<file path="src/rtl/btn_pkg.sv">
// -----------------------------------------------------------------------------
// btn_pkg
// Shared types and constants for the button event decoder.
//   evt_state_t  : press-window FSM states (IDLE / WINDOW / HOLD)
//   menu_state_t : display/menu FSM states (NORMAL / MENU)
//   MODE_BTN_IDX, TRIP_BTN_IDX : default button indices
//   max_int()    : constant helper used to size the window counter
// -----------------------------------------------------------------------------
package btn_pkg;

    typedef enum logic [1:0] {
        IDLE   = 2'd0,
        WINDOW = 2'd1,
        HOLD   = 2'd2
    } evt_state_t;

    typedef enum logic {
        NORMAL = 1'b0,
        MENU   = 1'b1
    } menu_state_t;

    localparam int MODE_BTN_IDX = 0;
    localparam int TRIP_BTN_IDX = 1;

    function automatic int max_int(input int a, input int b);
        return (a > b) ? a : b;
    endfunction

endpackage

</file>
<file path="src/rtl/btn_debounce.sv">
// -----------------------------------------------------------------------------
// btn_debounce
// Single-bit 2-flop synchroniser followed by a counting debouncer. The output
// level only follows the synchronised input after DEBOUNCE_CYC consecutive
// cycles at the new value; any return to the old value restarts the count.
// Ports:
//   Clock  in  system clock
//   Reset  in  synchronous, active-high reset (level returns to released = 1)
//   raw    in  raw active-low button, asynchronous to Clock
//   level  out debounced active-low level
// -----------------------------------------------------------------------------
module btn_debounce #(
    parameter int DEBOUNCE_CYC = 64
) (
    input  logic Clock,
    input  logic Reset,
    input  logic raw,
    output logic level
);

    localparam int CNT_W = (DEBOUNCE_CYC > 1) ? $clog2(DEBOUNCE_CYC) : 1;

    logic             sync_1;
    logic             sync_2;
    logic [CNT_W-1:0] stable_cnt;

    // NOTE: non-blocking assignments so every flop samples pre-edge values;
    // blocking here would collapse the synchroniser into a single stage.
    always_ff @(posedge Clock) begin
        if (Reset) begin
            sync_1     <= 1'b1;
            sync_2     <= 1'b1;
            stable_cnt <= '0;
            level      <= 1'b1;
        end else begin
            sync_1 <= raw;
            sync_2 <= sync_1;
            if (sync_2 == level) begin
                stable_cnt <= '0;
            end else if (stable_cnt == CNT_W'(DEBOUNCE_CYC - 1)) begin
                // This is the DEBOUNCE_CYC-th consecutive differing cycle.
                level      <= sync_2;
                stable_cnt <= '0;
            end else begin
                stable_cnt <= stable_cnt + 1'b1;
            end
        end
    end

endmodule

</file>
<file path="src/rtl/btn_event_decoder.sv">
// -----------------------------------------------------------------------------
// btn_event_decoder
// Debounces NUM_BTN active-low buttons, classifies each press window as short,
// long or chord, and drives the display mode, trip reset and wheelsize menu.
// Optional build macro: BTN_AUTOREPEAT_EN adds REPEAT_CYC and value_inc
// auto-repeat while the trip button alone is held long in the menu.
// Ports:
//   Clock, Reset   system clock, synchronous active-high reset
//   nBtn           raw active-low buttons
//   mode           current display mode
//   trip_reset     one-cycle trip reset pulse (never in the menu)
//   menu_active    wheelsize menu open
//   menu_digit     digit selected in the menu
//   digit_advance  pulse: move to next digit
//   value_inc      pulse: increment selected digit
//   menu_done      pulse: menu completed normally
//   evt_valid      pulse: classified event available
//   evt_mask       buttons pressed in the window (valid with evt_valid)
//   evt_long       event was a long press (valid with evt_valid)
// -----------------------------------------------------------------------------
module btn_event_decoder
    import btn_pkg::*;
#(
    parameter int NUM_BTN      = 2,
    parameter int MODE_BTN     = MODE_BTN_IDX,
    parameter int TRIP_BTN     = TRIP_BTN_IDX,
    parameter int DEBOUNCE_CYC = 64,
    parameter int WINDOW_CYC   = 5120,
    parameter int LONG_CYC     = 25600,
    parameter int NUM_MODES    = 6,
    parameter int MENU_DIGITS  = 12
`ifdef BTN_AUTOREPEAT_EN
    ,
    parameter int REPEAT_CYC   = 2560
`endif
) (
    input  logic                           Clock,
    input  logic                           Reset,
    input  logic [NUM_BTN-1:0]             nBtn,
    output logic [$clog2(NUM_MODES)-1:0]   mode,
    output logic                           trip_reset,
    output logic                           menu_active,
    output logic [$clog2(MENU_DIGITS)-1:0] menu_digit,
    output logic                           digit_advance,
    output logic                           value_inc,
    output logic                           menu_done,
    output logic                           evt_valid,
    output logic [NUM_BTN-1:0]             evt_mask,
    output logic                           evt_long
);

    localparam int MODE_W = $clog2(NUM_MODES);
    localparam int DIG_W  = $clog2(MENU_DIGITS);
    localparam int CNT_W  = $clog2(max_int(WINDOW_CYC, LONG_CYC) + 1);

    localparam logic [NUM_BTN-1:0] ONE_HOT0  = {{(NUM_BTN-1){1'b0}}, 1'b1};
    localparam logic [NUM_BTN-1:0] MODE_ONLY = ONE_HOT0 << MODE_BTN;
    localparam logic [NUM_BTN-1:0] TRIP_ONLY = ONE_HOT0 << TRIP_BTN;
    localparam logic [NUM_BTN-1:0] CHORD     = MODE_ONLY | TRIP_ONLY;

    // ---------------- input path ----------------
    logic [NUM_BTN-1:0] level;
    logic [NUM_BTN-1:0] pressed;
    logic [NUM_BTN-1:0] pressed_q;
    logic [NUM_BTN-1:0] press_edge;
    logic               any_held;

    for (genvar i = 0; i < NUM_BTN; i++) begin : g_deb
        btn_debounce #(
            .DEBOUNCE_CYC(DEBOUNCE_CYC)
        ) u_deb (
            .Clock (Clock),
            .Reset (Reset),
            .raw   (nBtn[i]),
            .level (level[i])
        );
    end

    assign pressed    = ~level;
    assign press_edge = pressed & ~pressed_q;
    assign any_held   = |pressed;

    // ---------------- event FSM ----------------
    evt_state_t         evt_state, evt_state_nxt;
    logic [CNT_W-1:0]   cnt, cnt_nxt;
    logic [NUM_BTN-1:0] win_mask, win_mask_nxt;
    logic               emit;
    logic               emit_long;

    always_ff @(posedge Clock) begin
        if (Reset) begin
            evt_state <= IDLE;
            cnt       <= '0;
            win_mask  <= '0;
            pressed_q <= '0;
            evt_valid <= 1'b0;
            evt_mask  <= '0;
            evt_long  <= 1'b0;
        end else begin
            evt_state <= evt_state_nxt;
            cnt       <= cnt_nxt;
            win_mask  <= win_mask_nxt;
            pressed_q <= pressed;
            evt_valid <= emit;
            evt_mask  <= emit ? win_mask : '0;
            evt_long  <= emit_long;
        end
    end

    // NOTE: every variable gets a default before the case so no latch is inferred.
    always_comb begin
        evt_state_nxt = evt_state;
        cnt_nxt       = cnt;
        win_mask_nxt  = win_mask;
        unique case (evt_state)
            IDLE: begin
                if (|press_edge) begin
                    evt_state_nxt = WINDOW;
                    cnt_nxt       = CNT_W'(1);
                    win_mask_nxt  = press_edge;
                end
            end
            WINDOW: begin
                cnt_nxt      = cnt + 1'b1;
                win_mask_nxt = win_mask | press_edge;
                if (cnt == CNT_W'(WINDOW_CYC)) begin
                    // Mask is frozen at the window boundary.
                    win_mask_nxt = win_mask;
                    if (!any_held) begin
                        evt_state_nxt = IDLE;
                        cnt_nxt       = '0;
                        win_mask_nxt  = '0;
                    end else begin
                        evt_state_nxt = HOLD;
                    end
                end
            end
            HOLD: begin
                if (!any_held) begin
                    evt_state_nxt = IDLE;
                    cnt_nxt       = '0;
                    win_mask_nxt  = '0;
                end else if (cnt != CNT_W'(LONG_CYC)) begin
                    cnt_nxt = cnt + 1'b1;  // saturates at LONG_CYC
                end
            end
            default: begin
                evt_state_nxt = IDLE;
                cnt_nxt       = '0;
                win_mask_nxt  = '0;
            end
        endcase
    end

    // Long event is launched on the step to LONG_CYC so evt_valid coincides
    // with cnt == LONG_CYC; a release after that point emits nothing.
    always_comb begin
        emit      = 1'b0;
        emit_long = 1'b0;
        case (evt_state)
            WINDOW: emit = (cnt == CNT_W'(WINDOW_CYC)) && !any_held;
            HOLD: begin
                if (!any_held) begin
                    emit = (cnt != CNT_W'(LONG_CYC));
                end else if (cnt == CNT_W'(LONG_CYC - 1)) begin
                    emit      = 1'b1;
                    emit_long = 1'b1;
                end
            end
            default: ;
        endcase
    end

    // ---------------- classification ----------------
    logic ev_short_mode, ev_long_mode, ev_short_trip, ev_chord, ev_repeat;

    assign ev_short_mode = evt_valid && !evt_long && (evt_mask == MODE_ONLY);
    assign ev_long_mode  = evt_valid &&  evt_long && (evt_mask == MODE_ONLY);
    assign ev_short_trip = evt_valid && !evt_long && (evt_mask == TRIP_ONLY);
    assign ev_chord      = evt_valid && (evt_mask == CHORD);

`ifdef BTN_AUTOREPEAT_EN
    localparam int RPT_W = (REPEAT_CYC > 1) ? $clog2(REPEAT_CYC) : 1;

    logic [RPT_W-1:0] rpt_cnt;
    logic             long_sat;
    logic             rpt_fire;
    logic             rpt_tick;

    // Repeat ticks are registered like evt_valid so all value_inc pulses share
    // one latency; the first pulse comes from the long event itself.
    assign long_sat = (evt_state == HOLD) && any_held && (cnt == CNT_W'(LONG_CYC));
    assign rpt_fire = long_sat && (win_mask == TRIP_ONLY) &&
                      (rpt_cnt == RPT_W'(REPEAT_CYC - 1));

    always_ff @(posedge Clock) begin
        if (Reset) begin
            rpt_cnt  <= '0;
            rpt_tick <= 1'b0;
        end else begin
            rpt_tick <= rpt_fire;
            if (!long_sat || rpt_cnt == RPT_W'(REPEAT_CYC - 1)) rpt_cnt <= '0;
            else                                                 rpt_cnt <= rpt_cnt + 1'b1;
        end
    end

    assign ev_repeat = (evt_valid && evt_long && (evt_mask == TRIP_ONLY)) || rpt_tick;
`else
    assign ev_repeat = 1'b0;
`endif

    // ---------------- mode / menu FSM ----------------
    menu_state_t       menu_state, menu_state_nxt;
    logic [MODE_W-1:0] mode_nxt;
    logic [DIG_W-1:0]  digit_nxt;
    logic              last_digit;
    logic              trip_reset_nxt, digit_advance_nxt, value_inc_nxt, menu_done_nxt;

    assign last_digit  = (menu_digit == DIG_W'(MENU_DIGITS - 1));
    assign menu_active = (menu_state == MENU);

    always_ff @(posedge Clock) begin
        if (Reset) begin
            menu_state    <= NORMAL;
            mode          <= '0;
            menu_digit    <= '0;
            trip_reset    <= 1'b0;
            digit_advance <= 1'b0;
            value_inc     <= 1'b0;
            menu_done     <= 1'b0;
        end else begin
            menu_state    <= menu_state_nxt;
            mode          <= mode_nxt;
            menu_digit    <= digit_nxt;
            trip_reset    <= trip_reset_nxt;
            digit_advance <= digit_advance_nxt;
            value_inc     <= value_inc_nxt;
            menu_done     <= menu_done_nxt;
        end
    end

    always_comb begin
        menu_state_nxt = menu_state;
        mode_nxt       = mode;
        digit_nxt      = menu_digit;
        unique case (menu_state)
            NORMAL: begin
                if (ev_short_mode) begin
                    mode_nxt = (mode == MODE_W'(NUM_MODES - 1)) ? '0 : mode + 1'b1;
                end else if (ev_long_mode) begin
                    mode_nxt = '0;
                end else if (ev_chord) begin
                    menu_state_nxt = MENU;
                    digit_nxt      = '0;
                end
            end
            MENU: begin
                if (ev_short_mode) begin
                    if (last_digit) begin
                        menu_state_nxt = NORMAL;
                        digit_nxt      = '0;
                        mode_nxt       = '0;
                    end else begin
                        digit_nxt = menu_digit + 1'b1;
                    end
                end else if (ev_chord) begin
                    menu_state_nxt = NORMAL;
                    digit_nxt      = '0;
                end
            end
            default: menu_state_nxt = NORMAL;
        endcase
    end

    always_comb begin
        trip_reset_nxt    = 1'b0;
        digit_advance_nxt = 1'b0;
        value_inc_nxt     = 1'b0;
        menu_done_nxt     = 1'b0;
        case (menu_state)
            NORMAL: trip_reset_nxt = ev_short_trip;
            MENU: begin
                value_inc_nxt     = ev_short_trip || ev_repeat;
                menu_done_nxt     = ev_short_mode && last_digit;
                digit_advance_nxt = ev_short_mode && !last_digit;
            end
            default: ;
        endcase
    end

endmodule

</file>
<file path="config.mk">
export PLATFORM = asap7
export DESIGN_NAME = btn_event_decoder
export DESIGN_NICKNAME = d
export VERILOG_FILES = /design/src/rtl/btn_pkg.sv /design/src/rtl/btn_debounce.sv /design/src/rtl/btn_event_decoder.sv
export SDC_FILE = /design/constraint.sdc
export NUM_CORES = 1
export LEC_CHECK = 0
export BUFFER_PORTS_ARGS = -buffer_cell BUFx3_ASAP7_75t_R
export CAP_MARGIN = 30
export CORE_MARGIN = 1
export CORE_UTILIZATION = 39
export CORNER = TC
export DETAILED_ROUTE_END_ITERATION = 8
export SLEW_MARGIN = 10
export SYNTH_ARGS = -nofsm -noshare
export SYNTH_HDL_FRONTEND = slang
export SYNTH_SLANG_ARGS = --single-unit
</file>
<file path="constraint.sdc">
# times in ps, capacitances in fF
create_clock -name Clock -period 359 [get_ports Clock]
set_clock_uncertainty 5 [all_clocks]
set_input_delay 0 -clock Clock [delete_from_list [all_inputs] [get_ports Clock]]
set_output_delay 0 -clock Clock [all_outputs]
set_load 0.5 [all_outputs]
</file>
<file path="asap7_excerpts/config.mk">
# From asap7/config.mk (excerpt)
# A value set with ?= is a default, which the design's own settings replace.
export DONT_USE_CELLS          = *x1p*_ASAP7* *xp*_ASAP7*
export DONT_USE_CELLS          += SDF* ICG*
export IO_PLACER_H             ?= M4
export IO_PLACER_V             ?= M5
export PLACE_DENSITY ?= 0.60
export MIN_ROUTING_LAYER       ?= M2
export MIN_CLK_ROUTING_LAYER   ?= M4
export MAX_ROUTING_LAYER       ?= M7
</file>
<file path="asap7_excerpts/tech.lef">
# From asap7/lef/asap7_tech_1x_201209.lef (excerpt)
LAYER M1
  TYPE ROUTING ;
  DIRECTION VERTICAL ;
  PITCH 0.036 ;
  WIDTH 0.018 ;
END M1
LAYER M2
  TYPE ROUTING ;
  DIRECTION HORIZONTAL ;
  WIDTH 0.018 ;
  PITCH 0.045 0.036 ;
END M2
LAYER M3
  TYPE ROUTING ;
  DIRECTION VERTICAL ;
  PITCH 0.036 ;
  WIDTH 0.018 ;
END M3
LAYER M4
  TYPE ROUTING ;
  DIRECTION HORIZONTAL ;
  PITCH 0.048 ;
  WIDTH 0.024 ;
END M4
LAYER M5
  TYPE ROUTING ;
  DIRECTION VERTICAL ;
  PITCH 0.048 ;
  WIDTH 0.024 ;
END M5
LAYER M6
  TYPE ROUTING ;
  DIRECTION HORIZONTAL ;
  PITCH 0.064 ;
  WIDTH 0.032 ;
END M6
LAYER M7
  TYPE ROUTING ;
  DIRECTION VERTICAL ;
  PITCH 0.064 ;
  WIDTH 0.032 ;
  TYPE ROUTING ;
  DIRECTION VERTICAL ;
END M7
# From asap7/lef/asap7sc7p5t_28_R_1x_220121a.lef (excerpt)
SITE asap7sc7p5t
  CLASS CORE ;
  SIZE 0.054 BY 0.270 ;
END asap7sc7p5t
</file>
<file path="asap7_excerpts/setRC.tcl">
# From asap7/setRC.tcl (excerpt)
# Resistance in kohm and capacitance in fF, per um of wire. Final timing uses extracted values instead.
set_layer_rc -layer M2 -resistance 4.62311E-02 -capacitance 1.84542E-01
set_layer_rc -layer M3 -resistance 3.63251E-02 -capacitance 1.53955E-01
set_layer_rc -layer M4 -resistance 2.03083E-02 -capacitance 1.89434E-01
set_layer_rc -layer M5 -resistance 1.93005E-02 -capacitance 1.71593E-01
set_layer_rc -layer M6 -resistance 1.18619E-02 -capacitance 1.76146E-01
set_layer_rc -layer M7 -resistance 1.25311E-02 -capacitance 1.47030E-01
set_wire_rc -signal -resistance 3.23151E-02 -capacitance 1.73323E-01
set_wire_rc -clock -resistance 5.13971E-02 -capacitance 1.44549E-01
</file>
<file path="asap7_excerpts/cells.lib">
/* Parts of the Liberty data used for synthesis and timing (excerpt, values as in the source).
   Cells: for some kinds of gate, the type with the most total area after synthesis of run 1. Some
   cells of the worst setup path after synthesis of run 1 are included. Delay tables are given for
   some arcs of that path, cut to the rows and columns near its slews and loads. The other tables
   are samples, cut to their first index points. Units and nominal conditions, the same in each
   file, are given once. Everything else is left out. */
/* asap7/lib/NLDM/asap7sc7p5t_AO_RVT_TT_nldm_211120.lib.gz */
library (asap7sc7p5t_AO_RVT_TT_nldm_211120) {
  delay_model : table_lookup;
  capacitive_load_unit (1,ff);
  leakage_power_unit : "1pW";
  time_unit : "1ps";
  voltage_unit : "1V";
  nom_temperature : 25;
  nom_voltage : 0.7;
  operating_conditions (PVT_0P7V_25C) {
    process : 1;
    temperature : 25;
    voltage : 0.7;
  }
  lu_table_template (delay_template_7x7_x1) {
    variable_1 : input_net_transition;
    variable_2 : total_output_net_capacitance;
  }
  cell (AO31x2_ASAP7_75t_R) {
    area : 0.23328;
    pin (Y) {
      direction : output;
      function : "(A1 * A2 * A3) + (B)";
      max_capacitance : 92.16;
      timing () {
        related_pin : "A1";
        timing_sense : positive_unate;
        timing_type : combinational;
        cell_rise (delay_template_7x7_x1) {
          index_1 ("10, 20, 40, 80");
          index_2 ("1.44, 2.88");
          values ( \
            "21.9224, 25.5862", \
            "24.92, 28.5798", \
            "29.8125, 33.5195", \
            "36.4378, 40.1523" \
          );
        }
      }
    }
    pin (A1) {
      direction : input;
      capacitance : 1.10756;
    }
    pin (A2) {
      direction : input;
      capacitance : 1.03094;
    }
    pin (A3) {
      direction : input;
      capacitance : 1.02065;
    }
    pin (B) {
      direction : input;
      capacitance : 0.911775;
    }
  }
}
/* asap7/lib/NLDM/asap7sc7p5t_INVBUF_RVT_TT_nldm_220122.lib.gz */
library (asap7sc7p5t_INVBUF_RVT_TT_nldm_211120) {
  lu_table_template (delay_template_7x7_x1) {
    variable_1 : input_net_transition;
    variable_2 : total_output_net_capacitance;
  }
  cell (BUFx6f_ASAP7_75t_R) {
    area : 0.1458;
    pin (Y) {
      direction : output;
      function : "A";
      max_capacitance : 184.32;
      timing () {
        related_pin : "A";
        timing_sense : positive_unate;
        timing_type : combinational;
        cell_rise (delay_template_7x7_x1) {
          index_1 ("10, 20, 40, 80");
          index_2 ("5.76, 11.52");
          values ( \
            "18.8364, 23.095", \
            "22.1322, 26.3731", \
            "27.1907, 31.4782", \
            "34.1041, 38.4662" \
          );
        }
      }
    }
    pin (A) {
      direction : input;
      capacitance : 1.20287;
    }
  }
}
/* asap7/lib/NLDM/asap7sc7p5t_OA_RVT_TT_nldm_211120.lib.gz */
library (asap7sc7p5t_OA_RVT_TT_nldm_211120) {
  lu_table_template (delay_template_7x7_x1) {
    variable_1 : input_net_transition;
    variable_2 : total_output_net_capacitance;
  }
  cell (OA31x2_ASAP7_75t_R) {
    area : 0.2187;
    pin (Y) {
      direction : output;
      function : "(A1 * B1) + (A2 * B1) + (A3 * B1)";
      max_capacitance : 92.16;
      timing () {
        related_pin : "A3";
        timing_sense : positive_unate;
        timing_type : combinational;
        cell_rise (delay_template_7x7_x1) {
          index_1 ("5, 10, 20, 40");
          index_2 ("2.88, 5.76");
          values ( \
            "28.948, 35.5849", \
            "30.3392, 36.9512", \
            "33.2785, 39.8913", \
            "39.0822, 45.7021" \
          );
        }
      }
    }
    pin (A1) {
      direction : input;
      capacitance : 0.881756;
    }
    pin (A2) {
      direction : input;
      capacitance : 0.886317;
    }
    pin (A3) {
      direction : input;
      capacitance : 1.06364;
    }
    pin (B1) {
      direction : input;
      capacitance : 0.5018;
    }
  }
}
/* asap7/lib/NLDM/asap7sc7p5t_SEQ_RVT_TT_nldm_220123.lib */
library (asap7sc7p5t_SEQ_RVT_TT_nldm_220123) {
  lu_table_template (delay_template_7x7) {
    variable_1 : input_net_transition;
    variable_2 : total_output_net_capacitance;
  }
  power_lut_template (passive_power_template_7x1) {
    variable_1 : input_transition_time;
  }
  cell (DFFHQNx1_ASAP7_75t_R) {
    area : 0.2916;
    leakage_power () {
      value : 229.737;
    }
    pin (QN) {
      direction : output;
      function : "IQN";
      max_capacitance : 46.08;
      timing () {
        related_pin : "CLK";
        timing_sense : non_unate;
        timing_type : rising_edge;
        cell_rise (delay_template_7x7) {
          index_1 ("5, 10");
          index_2 ("0.72, 1.44, 2.88");
          values ( \
            "46.8856, 51.7585, 59.6949", \
            "48.6113, 53.4897, 61.4278" \
          );
        }
      }
    }
    pin (CLK) {
      direction : input;
      capacitance : 0.474736;
      internal_power () {
        when : "(!D * !QN)";
        fall_power (passive_power_template_7x1) {
          index_1 ("5, 10");
          values ( \
            "0.573837, 0.570405" \
          );
        }
      }
    }
    pin (D) {
      direction : input;
      capacitance : 0.558822;
    }
    ff (IQN,IQNN) {
      clocked_on : "CLK";
      next_state : "!D";
    }
  }
}
/* asap7/lib/NLDM/asap7sc7p5t_SIMPLE_RVT_TT_nldm_211120.lib.gz */
library (asap7sc7p5t_SIMPLE_RVT_TT_nldm_211120) {
  lu_table_template (delay_template_7x7_x1) {
    variable_1 : input_net_transition;
    variable_2 : total_output_net_capacitance;
  }
  cell (AND3x1_ASAP7_75t_R) {
    area : 0.08748;
    leakage_power () {
      value : 100.76;
    }
    pin (Y) {
      direction : output;
      function : "(A * B * C)";
      max_capacitance : 46.08;
    }
    pin (A) {
      direction : input;
      capacitance : 0.589755;
    }
    pin (B) {
      direction : input;
      capacitance : 0.553015;
    }
    pin (C) {
      direction : input;
      capacitance : 0.55229;
    }
  }
  cell (AND3x4_ASAP7_75t_R) {
    area : 0.20412;
    pin (Y) {
      direction : output;
      function : "(A * B * C)";
      max_capacitance : 184.32;
      timing () {
        related_pin : "A";
        timing_sense : positive_unate;
        timing_type : combinational;
        cell_rise (delay_template_7x7_x1) {
          index_1 ("10, 20");
          index_2 ("2.88, 5.76");
          values ( \
            "26.796, 30.8637", \
            "29.6881, 33.8923" \
          );
        }
      }
    }
    pin (A) {
      direction : input;
      capacitance : 0.994911;
    }
    pin (B) {
      direction : input;
      capacitance : 0.952843;
    }
    pin (C) {
      direction : input;
      capacitance : 0.984791;
    }
  }
  cell (AND5x2_ASAP7_75t_R) {
    area : 0.2916;
    pin (Y) {
      direction : output;
      function : "(A * B * C * D * E)";
      max_capacitance : 368.64;
      timing () {
        related_pin : "E";
        timing_sense : positive_unate;
        timing_type : combinational;
        cell_rise (delay_template_7x7_x1) {
          index_1 ("10, 20, 40");
          index_2 ("5.76, 11.52");
          values ( \
            "50.8171, 63.9418", \
            "52.7088, 65.8344", \
            "55.7327, 68.8504" \
          );
        }
      }
    }
    pin (A) {
      direction : input;
      capacitance : 0.997415;
    }
    pin (B) {
      direction : input;
      capacitance : 0.948971;
    }
    pin (C) {
      direction : input;
      capacitance : 0.977818;
    }
    pin (D) {
      direction : input;
      capacitance : 0.947618;
    }
    pin (E) {
      direction : input;
      capacitance : 0.934934;
    }
  }
  cell (NAND2x1_ASAP7_75t_R) {
    area : 0.08748;
    leakage_power () {
      value : 91.2355;
    }
    pin (Y) {
      direction : output;
      function : "(!A) + (!B)";
      max_capacitance : 46.08;
    }
    pin (A) {
      direction : input;
      capacitance : 0.990183;
    }
    pin (B) {
      direction : input;
      capacitance : 0.990331;
    }
  }
}
</file>
Use of the excerpt's cells after synthesis of run 1

Cells by type:

| library cell     | count | total area (um^2) |
|---|---|---|
| DFFHQNx1         | 55    | 16.038 |
| NAND2x1          | 24    | 2.100 |
| AND3x1           | 21    | 1.837 |
| AND3x4           | 7     | 1.429 |
| AND5x2           | 1     | 0.292 |
| AO31x2           | 1     | 0.233 |
| OA31x2           | 1     | 0.219 |
| BUFx6f           | 1     | 0.146 |
| other types (28) | 156   | 14.624 |
| total            | 267   | 36.917 |

Slew, load and delay along the worst setup path after synthesis of run 1

OpenSTA, ideal clock, no wires.

Path kind: reg2reg
Launch clock arrival: 0.0 ps

Arcs:

| library cell | arc     | edge in and out | input transition (ps) | fanout | load capacitance (fF) | cell delay (ps) |
|---|---|---|---|---|---|---|
| DFFHQNx1     | CLK->QN | rise->rise      | 0.0                   | 1      | 1.20                  | 48.4 |
| BUFx6f       | A->Y    | rise->rise      | 22.5                  | 10     | 6.57                  | 23.4 |
| AND4x1       | B->Y    | rise->rise      | 14.2                  | 1      | 0.93                  | 31.2 |
| AND5x2       | E->Y    | rise->rise      | 17.0                  | 5      | 4.29                  | 48.8 |
| AO31x2       | A1->Y   | rise->rise      | 29.3                  | 2      | 2.05                  | 28.8 |
| OA31x2       | A3->Y   | rise->rise      | 16.1                  | 7      | 5.51                  | 38.2 |
| BUFx12f      | A->Y    | rise->rise      | 30.8                  | 10     | 10.02                 | 24.8 |
| AND3x4       | A->Y    | rise->rise      | 13.4                  | 1      | 0.56                  | 24.5 |

Arrival: 267.9 ps
Data required time: 334.9 ps
Path slack: 67.0 ps

==> results of run 1 <==
==> Yosys cell counts, drive strengths merged (3+ instances only) <==
cell type / count
XOR2: 6
NAND2: 24
AND4: 7
DFFHQN: 55
OA21: 9
AND5: 5
INV: 31
BUF: 10
OAI21: 6
NOR2: 8
OR2: 12
OR5: 3
AND3: 28
AND2: 11
OR3: 16
AOI21: 10
OR4: 6
AO21: 6
OA211: 6
==> state kept, by name (all words and copies together), names as in the netlist, 2 cells and up <==
signal	cells
g_deb.u_deb.sync_1	2
g_deb.u_deb.sync_2	2
g_deb.u_deb.level	2
g_deb.u_deb.stable_cnt	12
cnt	15
pressed_q	2
win_mask	2
evt_state	2
evt_mask	2
mode	3
menu_digit	4
==> where the power goes <==
group,internal (uW),switching [uW]
clock,46.8,65.5
combinational,34.5,45.5
sequential,191,7.91
==> critical path, delay by kind of cell (launching register included) <==
kind / cells / cell delay [ps]
compound gates: 3 / 127
flops: 1 / 76
simple gates: 2 / 88
==> through the flow <==
stage | hold slack [ps] | util [%] | std cells | instance area (sq um)
floorplan | 2.09 | - | 267 | 36.9
detailed placement | 20.2 | 43.8 | 351 | 40.0
global placement | 20.0 | 43.8 | 351 | 40.0
CTS | 5.50 | 45.9 | 371 | 41.9
global route | 4.35 | 45.9 | 371 | 41.9
finish | 6.66 | 45.9 | 371 | 41.9
==> final timing paths <==
check                                      startpoint                    end  depth (start not counted)
worst max-delay path                           cnt[6]            win_mask[0]                          5
worst min-delay path                            Reset  g_deb[1].u_deb.sync_2                          6
worst max register to register                 cnt[6]            win_mask[0]                          5
worst min register to register  g_deb[0].u_deb.sync_1  g_deb[0].u_deb.sync_2                          1
==> per-layer routing <==
layer  track usage (%)  up-vias
M7                   0        -
M6                   0        0
M5                1.37        0
M4                1.85       21
M3                10.7       77
M2                11.7     1204
M1                   -      975
==> logic make-up (layout without fill, tap and decap cells) <==
| logic type | count (synthesis) | in the layout | share of synthesized area, % |
|---|---|---|---|
| AOI/OAI and AO/OA | 43 | 43 | 13.7 |
| xor gates and xnor gates | 7 | 7 | 3.08 |
| buffers and inverters | 41 | 75 | 6.48 |
| DFF | 55 | 55 | 43.4 |
| and+or+nand+nor | 121 | 121 | 33.3 |
==> timing repair <==
action / CTS / global route
endpoints found under the hold margin: 14 / 0
setup buffers: 0 / 0
hold buffers: 12 / 0
resized for setup: 0 / 0
endpoints found under the setup margin: 0 / 0
==> cell type report <==
class	instances	area [sq um]	area share, %
inverters	31	1.36	3.23
clock buffers	6	0.802	1.91
clock inverters	2	0.248	0.591
well taps	70	2.04	4.87
repair buffers	36	2.97	7.09
flip-flops and latches	55	16.0	38.2
multi-input cells	171	18.5	44.1
==> qor.txt, run 1 <==
status = finished clean
Post-DP HPWL = 407 microns
Ys Warns = 1
Hold Path Class = input port to register
vias per cell = 6.14
commonest non-fill, non-tap cells in the layout = DFFHQNx1, INVx1, NAND2x1, BUFx3, AND3x1
Routed wire per std cell = 1.52 microns
register area share after synthesis = 43.4%
H-tree Lvls = 2
antenna fix cells = 0
Synth Register Bits = 55
Die Wd = 11.7 microns
Synth cell types = 36
Worst R2R Setup Slack = 48 ps
Core ar. = 91.3 sq um
post-route ant nets = 0
Fmax = 3220 MHz
layout cell share with drive strength beyond 1 = 33.6%
Synth area leader = DFFHQNx1
Final min period = 311 ps
Worst-Skew Late Latency = 63 ps
First-pass DRT Iterations = 3
fraction of registers with async set or reset after synthesis = 0%
post-synthesis average cell area = 0.138 sq um
Max-Cap Viols = 0
main flop type after synthesis = DFFHQNx1
total wire length = 563 microns
startpoint type of the worst setup path = register
Initial DRC Count = 44
largest net degree at the start of global routing = 20
boundary pin count = 20
Max clock buf depth = 2
top cell type's share of synthesized area = 43.4%
CTS sink cnt = 55
Mapped Cells = 267
die area = 138 sq um
leakage dissipation = 0.0403 uW
Power Density = 9330 nW/um^2
port bufs = 19
post-route DRC violation count = 0
Slew Viols, Final = 0
crit share post-route = 86.5%
CTS Root Cell = BUFx2
Inserted Clock Buffers = 5
Worst Setup Path Type = register to register
endpoints failing hold = 0
RePlAce Congestion = 0.516
DR top layer = M5
Layout fillers = 460
Total Neg Setup Slack = 0 ps
max incr delay on CP = 76 ps
syn_nets = 271
row count = 35
Initial Utilization = 40.4%
M2 Wirelength = 238 microns
Final WS setup = 48.4 ps
Peak VDD IR = 2510 uV
CTS tree = done
pre-CTS WS = 55.4 ps
RSZ-0062 raised after global routing = false
worst endpoint data arrival time = 354 ps
crit-path max FO = 16
critical-path cell list = AND4x1 > AND5x2 > AO31x2 > OA31x2 > AO32x1
final setup vio count = 0
clock-pin slew on the worst setup and hold paths = 58 ps
Critical Path End Type = register
via count = 2277
first-pass GRT wire length = 957 microns
vias in the first global route = 2218
Synth-to-Final Area Change = 13.6%
routed length on M3 = 274 microns
Slew @ Worst Pin = 78.0 ps
GRT Residual Overflow = 0
ranking of synthesized cells by area = DFFHQNx1, NAND2x1, AND3x1
Mapped Area = 36.9 sq um
WP data required = 402 ps
Total GRT Usage = 5.26%
Power, Total = 391 uW
routed wl M4 = 32 microns
Slowest-stage cell, CP = DFFHQNx1
Nets = 304
Max-slew headroom = 75.6%
commonest non-fill, non-tap cell in the layout = DFFHQNx1
die height = 11.7 microns
(Power assumes the default switching activity.)
==> run 2, diff against run 1 <==
--- a/config.mk
+++ b/config.mk
@@ -5,6 +5,7 @@
 export SDC_FILE = /design/constraint.sdc
 export NUM_CORES = 1
 export LEC_CHECK = 0
+export ABC_AREA = 1
 export BUFFER_PORTS_ARGS = -buffer_cell BUFx3_ASAP7_75t_R
 export CAP_MARGIN = 30
 export CORE_MARGIN = 1
==> qor.txt, run 2 <==
Buf/Inv on CP = 1 (+1)
CTS tree = done
Clock power frac = 34.7% (+6.0 points)
worst endpoint data arrival time = 354 ps (about the same)
Worst Hold Depth = 6 (unchanged)
Critical Path End Type = register
Worst R2R Path Depth = 9 (+4)
RePlAce Congestion = 0.530 (+2.6%)
antenna fix cells = 0 (unchanged)
via count = 2647 (+16%)
Placed Area = 45.8 sq um (+14%)
Total GRT Usage = 5.45% (+0.19 points)
Routed wire per std cell = 1.38 microns (-9.3%)
commonest non-fill, non-tap cell in the layout = DFFHQNx1
Synth-to-Final Area Change = 11.1%
Inserted Clock Buffers = 5 (unchanged)
die height = 12.5 microns (+6.3%)
hold slack = 4.05 ps (-2.61 ps)
Mapped Area = 42.7 sq um (+16%)
CTS Root Cell = BUFx2
Peak VDD IR = 2460 uV (-2.0%)
count leader, synth = DFFHQNx1
Critical R2R Capture = cnt[3]
first-pass GRT wire length = 1.10 mm (+15%)
First-pass DRT Iterations = 3 (unchanged)
Min-Delay Startpoint = Reset
clock-pin slew on the worst setup and hold paths = 50 ps (-7 ps)
top flop regs = cnt: 15 flops, g_deb.u_deb.stable_cnt: 12 flops, menu_digit: 4 flops
top cell type's share of synthesized area = 37.6% (-5.9 points)
Total Neg Setup Slack = 0 ps (unchanged)
layout cell share with drive strength beyond 1 = 28.6% (-4.9 points)
Initial DRC Count = 56 (+27%)
post-route ant nets = 0 (unchanged)
Hold Path Class = input port to register
leakage dissipation = 0.0456 uW (+13%)
Power Density = 6120 nW/um^2 (-34%)
Mapped Cells = 351 (+31%)
CTS sink cnt = 55 (unchanged)
Max clock buf depth = 2 (unchanged)
port bufs = 19 (unchanged)
Reg-to-Reg Start = cnt[10]
row count = 38 (+8.6%)
ranking of synthesized cells by area = DFFHQNx1, NOR2x1, NAND2x1
post-synthesis average cell area = 0.122 sq um (-12%)
Synth Register Bits = 55 (unchanged)
critical-path cell list = INVx5 > NAND2x2 > NOR2x1 > NAND2x1 > NOR2x1 > AOI21x1 > NAND2x1 > AND2x2 > NOR2x2
Layout fillers = 577 (+25%)
syn_nets = 355 (+31%)
Worst R2R Setup Slack = 47 ps (about the same)
fraction of registers with async set or reset after synthesis = 0% (unchanged)
final setup vio count = 0 (unchanged)
Slew @ Worst Pin = 112 ps (+34.2 ps)
startpoint type of the worst setup path = register
Worst-Skew Late Latency = 61 ps (-2 ps)
crit-path max FO = 9 (-7)
sequential share of power = 62.1% (+11 points)
Fmax = 3210 MHz (-0.42%)
post-route cell area = 47.5 sq um (+13%)
vias in the first global route = 2552 (+15%)
GRT Residual Overflow = 0 (unchanged)
Core ar. = 107 sq um (+17%)
main flop type after synthesis = DFFHQNx1
# Post-CTS Setup Buffers = 0 (unchanged)
Slew Viols, Final = 0 (unchanged)
boundary pin count = 20 (unchanged)
crit share post-route = 86.9% (+0.37 points)
endpoints failing hold = 0 (unchanged)
WP data required = 401 ps (about the same)
Nets = 385 (+27%)
H-tree Lvls = 2 (unchanged)
post-route DRC violation count = 0 (unchanged)
synth cell count leaders = DFFHQNx1, INVx1, NOR2x1
Initial Utilization = 39.9% (-0.48 points)
RSZ-0062 raised after global routing = false
Resized Gates After CTS = 0 (unchanged)
CP top delay family = simple AND/OR/NAND/NOR gates
Max-slew headroom = 64.9% (-11 points)
largest net degree at the start of global routing = 21 (+5.0%)
status = finished clean
Slowest-stage cell, CP = DFFHQNx1
Final min period = 312 ps (+1.32 ps)
commonest non-fill, non-tap cells in the layout = DFFHQNx1, INVx1, NOR2x1
Max-Cap Viols = 0 (unchanged)
Hold-fix buffers, CTS = 11 (-1)
total wire length = 629 microns (+12%)
Int Pwr = 227 uW (-17%)
Die Wd = 12.5 microns (+6.3%)
WHS Endpoint = cnt[13]
Synth area leader = DFFHQNx1
Switch Pwr = 63.2 uW (-47%)
Synth cell types = 29 (-19%)
Worst Setup Path Type = register to register
max reg flops = 15 (unchanged)
power share of the combinational group = 3.2% (-17 points)
die area = 155 sq um (+13%)
vias per cell = 5.79 (-5.6%)
max incr delay on CP = 98 ps (+23 ps)
switching share of power = 21.8% (-8.6 points)
largest register by flop count = cnt
Ys Warns = 1 (unchanged)
Post-DP HPWL = 473 microns (+16%)
register area share after synthesis = 37.6% (-5.9 points)
run 2: kinds of logic (layout without fill, tap and decap cells):
group,after synthesis,after routing,share of synthesized area (%)
simple gates,162,162,36.6
buf+inv,68,98,8.64
compound gates,60,60,15.0
flops,55,55,37.6
xor+xnor,6,6,2.25
run 2: tightest hold or removal path, cell delays in order:
cell and delay (ps):
BUFx2 13, BUFx2 16, BUFx3 20, AOI21x1 20, OAI21x1 11, NOR2x1 9
run 2: layer usage:
layer / share of wire [%] / track usage [%] / wire length (microns)
M7: 0 / 0 / 0
M6: 0 / 0 / 0
M5: 1.7 / 1.52 / 11
M4: 6.2 / 1.60 / 39
M3: 50 / 11.4 / 317
M2: 41 / 12.0 / 261
run 2: power groups by stage:
| stage | Clock, uW | Combinational [uW] | Sequential, uW |
|---|---|---|---|
| final | 101 | 9.23 | 180 |
| after floorplan | 0 | 6.09 | 189 |
| after global routing | 109 | 9.83 | 181 |
| after global placement | 0 | 7.29 | 189 |
| after detailed placement | 0 | 7.31 | 189 |
| after CTS | 103 | 9.41 | 181 |
run 2: area by class of cell:
class | instances | area (sq um) | area share [%]
Inverter | 60 | 2.80 | 5.90
Clock buffer | 6 | 0.802 | 1.69
Clock inverter | 1 | 0.0729 | 0.154
Multi-Input combinational cell | 228 | 23.0 | 48.4
Sequential cell | 55 | 16.0 | 33.8
Timing Repair Buffer | 31 | 2.55 | 5.38
Tap cell | 76 | 2.22 | 4.67
run 2: stage by stage:
stage	utilization, %	power (uW)	worst slack (ps)	instances
after CTS	44.4	293	50.3	457
after global placement	42.8	196	63.4	439
after global routing	44.4	299	39.3	457
after floorplan	-	195	82.8	351
final	44.4	291	47.1	457
after detailed placement	42.8	196	56.2	439
run 2: how the worst max path moves through the flow:
stage	start	slack (ps)	depth (start not counted)	end
finish	cnt[10]	47	9	cnt[3]
global route	cnt[10]	39	9	cnt[3]
CTS	cnt[10]	50	9	cnt[3]
detailed placement	cnt[10]	56	9	cnt[3]
global placement	cnt[10]	63	9	cnt[3]
floorplan	cnt[0]	83	8	cnt[3]
==> run 3, diff against run 2 <==
--- a/config.mk
+++ b/config.mk
@@ -12,6 +12,7 @@
 export CORE_UTILIZATION = 39
 export CORNER = TC
 export DETAILED_ROUTE_END_ITERATION = 8
+export RECOVER_POWER = 50
 export SLEW_MARGIN = 10
 export SYNTH_ARGS = -nofsm -noshare
 export SYNTH_HDL_FRONTEND = slang
==> qor.txt, run 3 (same netlist as run 2, synthesis figures left out) <==
crit-path max FO = 9 (unchanged)
layout cell share with drive strength beyond 1 = 28.1% (-0.52 points)
worst endpoint data arrival time = 353 ps (about the same)
Die Wd = 12.5 microns (unchanged)
RePlAce Congestion = 0.530 (unchanged)
CTS tree = done
post-route ant nets = 0 (unchanged)
# Post-CTS Setup Buffers = 0 (unchanged)
H-tree Lvls = 2 (unchanged)
Fmax = 3220 MHz (+0.30%)
vias in the first global route = 2552 (unchanged)
leakage dissipation = 0.0445 uW (-2.5%)
boundary pin count = 20 (unchanged)
Worst-Skew Late Latency = 61 ps (about the same)
First-pass DRT Iterations = 3 (unchanged)
WP data required = 401 ps (about the same)
CTS sink cnt = 55 (unchanged)
Total GRT Usage = 5.45% (unchanged)
final setup vio count = 0 (unchanged)
Final min period = 311 ps (-0.942 ps)
RSZ-0062 raised after global routing = false
die area = 155 sq um (unchanged)
Routed wire per std cell = 1.38 microns (+0.48%)
Synth-to-Final Area Change = 10.5%
status = finished clean
Initial DRC Count = 56 (unchanged)
Initial Utilization = 39.9% (unchanged)
vias per cell = 5.84 (+0.87%)
antenna fix cells = 0 (unchanged)
post-route DRC violation count = 0 (unchanged)
first-pass GRT wire length = 1.10 mm (unchanged)
commonest non-fill, non-tap cells in the layout = DFFHQNx1, INVx1, NOR2x1
Post-DP HPWL = 473 microns (unchanged)
Layout fillers = 590 (+2.3%)
endpoints failing hold = 0 (unchanged)
startpoint type of the worst setup path = register
Nets = 385 (unchanged)
Slew @ Worst Pin = 112 ps (-0.0396 ps)
Worst Setup Path Type = register to register
commonest non-fill, non-tap cell in the layout = DFFHQNx1
total wire length = 632 microns (+0.48%)
via count = 2670 (+0.87%)
clock-pin slew on the worst setup and hold paths = 50 ps (about the same)
GRT Residual Overflow = 0 (unchanged)
pre-CTS WS = 56.2 ps (unchanged)
crit share post-route = 86.6% (-0.26 points)
CTS Root Cell = BUFx2
Hold Path Class = input port to register
Inserted Clock Buffers = 5 (unchanged)
max reg flops = 15 (unchanged)
Final WS setup = 48.0 ps (+0.942 ps)
Max-Cap Viols = 0 (unchanged)
top flop regs = cnt: 15 flops, g_deb.u_deb.stable_cnt: 12 flops, menu_digit: 4 flops
Max clock buf depth = 2 (unchanged)
row count = 38 (unchanged)
die height = 12.5 microns (unchanged)
Peak VDD IR = 2470 uV (+0.41%)
largest register by flop count = cnt
Max-slew headroom = 64.9% (about the same)
Core ar. = 107 sq um (unchanged)
Critical Path End Type = register
Slew Viols, Final = 0 (unchanged)
Total Neg Setup Slack = 0 ps (unchanged)
largest net degree at the start of global routing = 21 (unchanged)
Power Density = 6150 nW/um^2 (+0.51%)
port bufs = 19 (unchanged)
==> run 3: report_power, final <==
part | switching, uW | leakage [uW] | total, uW | internal, uW
clock network | 57.7 | 0.00113 | 101 | 43.1
logic | 5.00 | 0.0313 | 9.01 | 3.98
registers | 0.483 | 0.0120 | 180 | 180
total | 63.2 | 0.0445 | 290 | 227
==> run 3: timing repair <==
item | 4_1_cts | 5_1_grt
gates resized for setup | 0 | 0
hold buffers | 11 | 0
setup endpoints to repair | 0 | 0
hold endpoints to repair | 17 | 0
==> run 3: layout make-up <==
cell class	count	area, sq um	share of cell area, %
Clock buffer	6	0.802	1.70
Inverter	60	2.77	5.87
Tap cell	76	2.22	4.70
Multi-Input combinational cell	228	23.0	48.7
Timing Repair Buffer	31	2.30	4.88
Sequential cell	55	16.0	34.0
Clock inverter	1	0.0729	0.155
==> run 3: worst max-delay path: stages (launching register included) <==
cell	delay, ps
DFFHQNx1	98
INVx5	16
NAND2x2	13
NOR2x1	13
NAND2x1	16
NOR2x1	17
AOI21x1	57
NAND2x1	21
AND2x2	28
NOR2x2	10
==> run 3: path summary, 6_finish.rpt <==
| path | cells past startpoint | from | to | slack [ps] |
|---|---|---|---|---|
| worst max-delay path | 9 | cnt[10] | cnt[3] | 48 |
| worst min register to register | 1 | g_deb[0].u_deb.sync_1 | g_deb[0].u_deb.sync_2 | 40 |
| worst max register to register | 9 | cnt[10] | cnt[3] | 48 |
| worst min-delay path | 6 | Reset | cnt[13] | 11 |
==> run 3: routing by layer <==
metal | global-route usage, % | up-vias | wire length, microns | share of wire [%]
M5 | 1.52 | 0 | 10 | 1.6
M4 | 1.60 | 10 | 40 | 6.3
M7 | 0 | - | 0 | 0
M2 | 12.0 | 1432 | 264 | 42
M1 | - | 1160 | - | -
M6 | 0 | 0 | 0 | 0
M3 | 11.4 | 68 | 316 | 50
==> run 3: stage by stage <==
stage | hold slack, ps | area, sq um | util, % | power (uW) | cells
3_5_place_dp | 20.3 | 45.8 | 42.8 | 196 | 439
3_3_place_gp | 20.3 | 45.8 | 42.8 | 196 | 439
6_report | 10.6 | 47.2 | 44.1 | 290 | 457
2_1_floorplan | 5.12 | 42.7 | - | 195 | 351
4_1_cts | 4.25 | 47.5 | 44.4 | 293 | 457
5_1_grt | 9.83 | 47.2 | 44.1 | 299 | 457
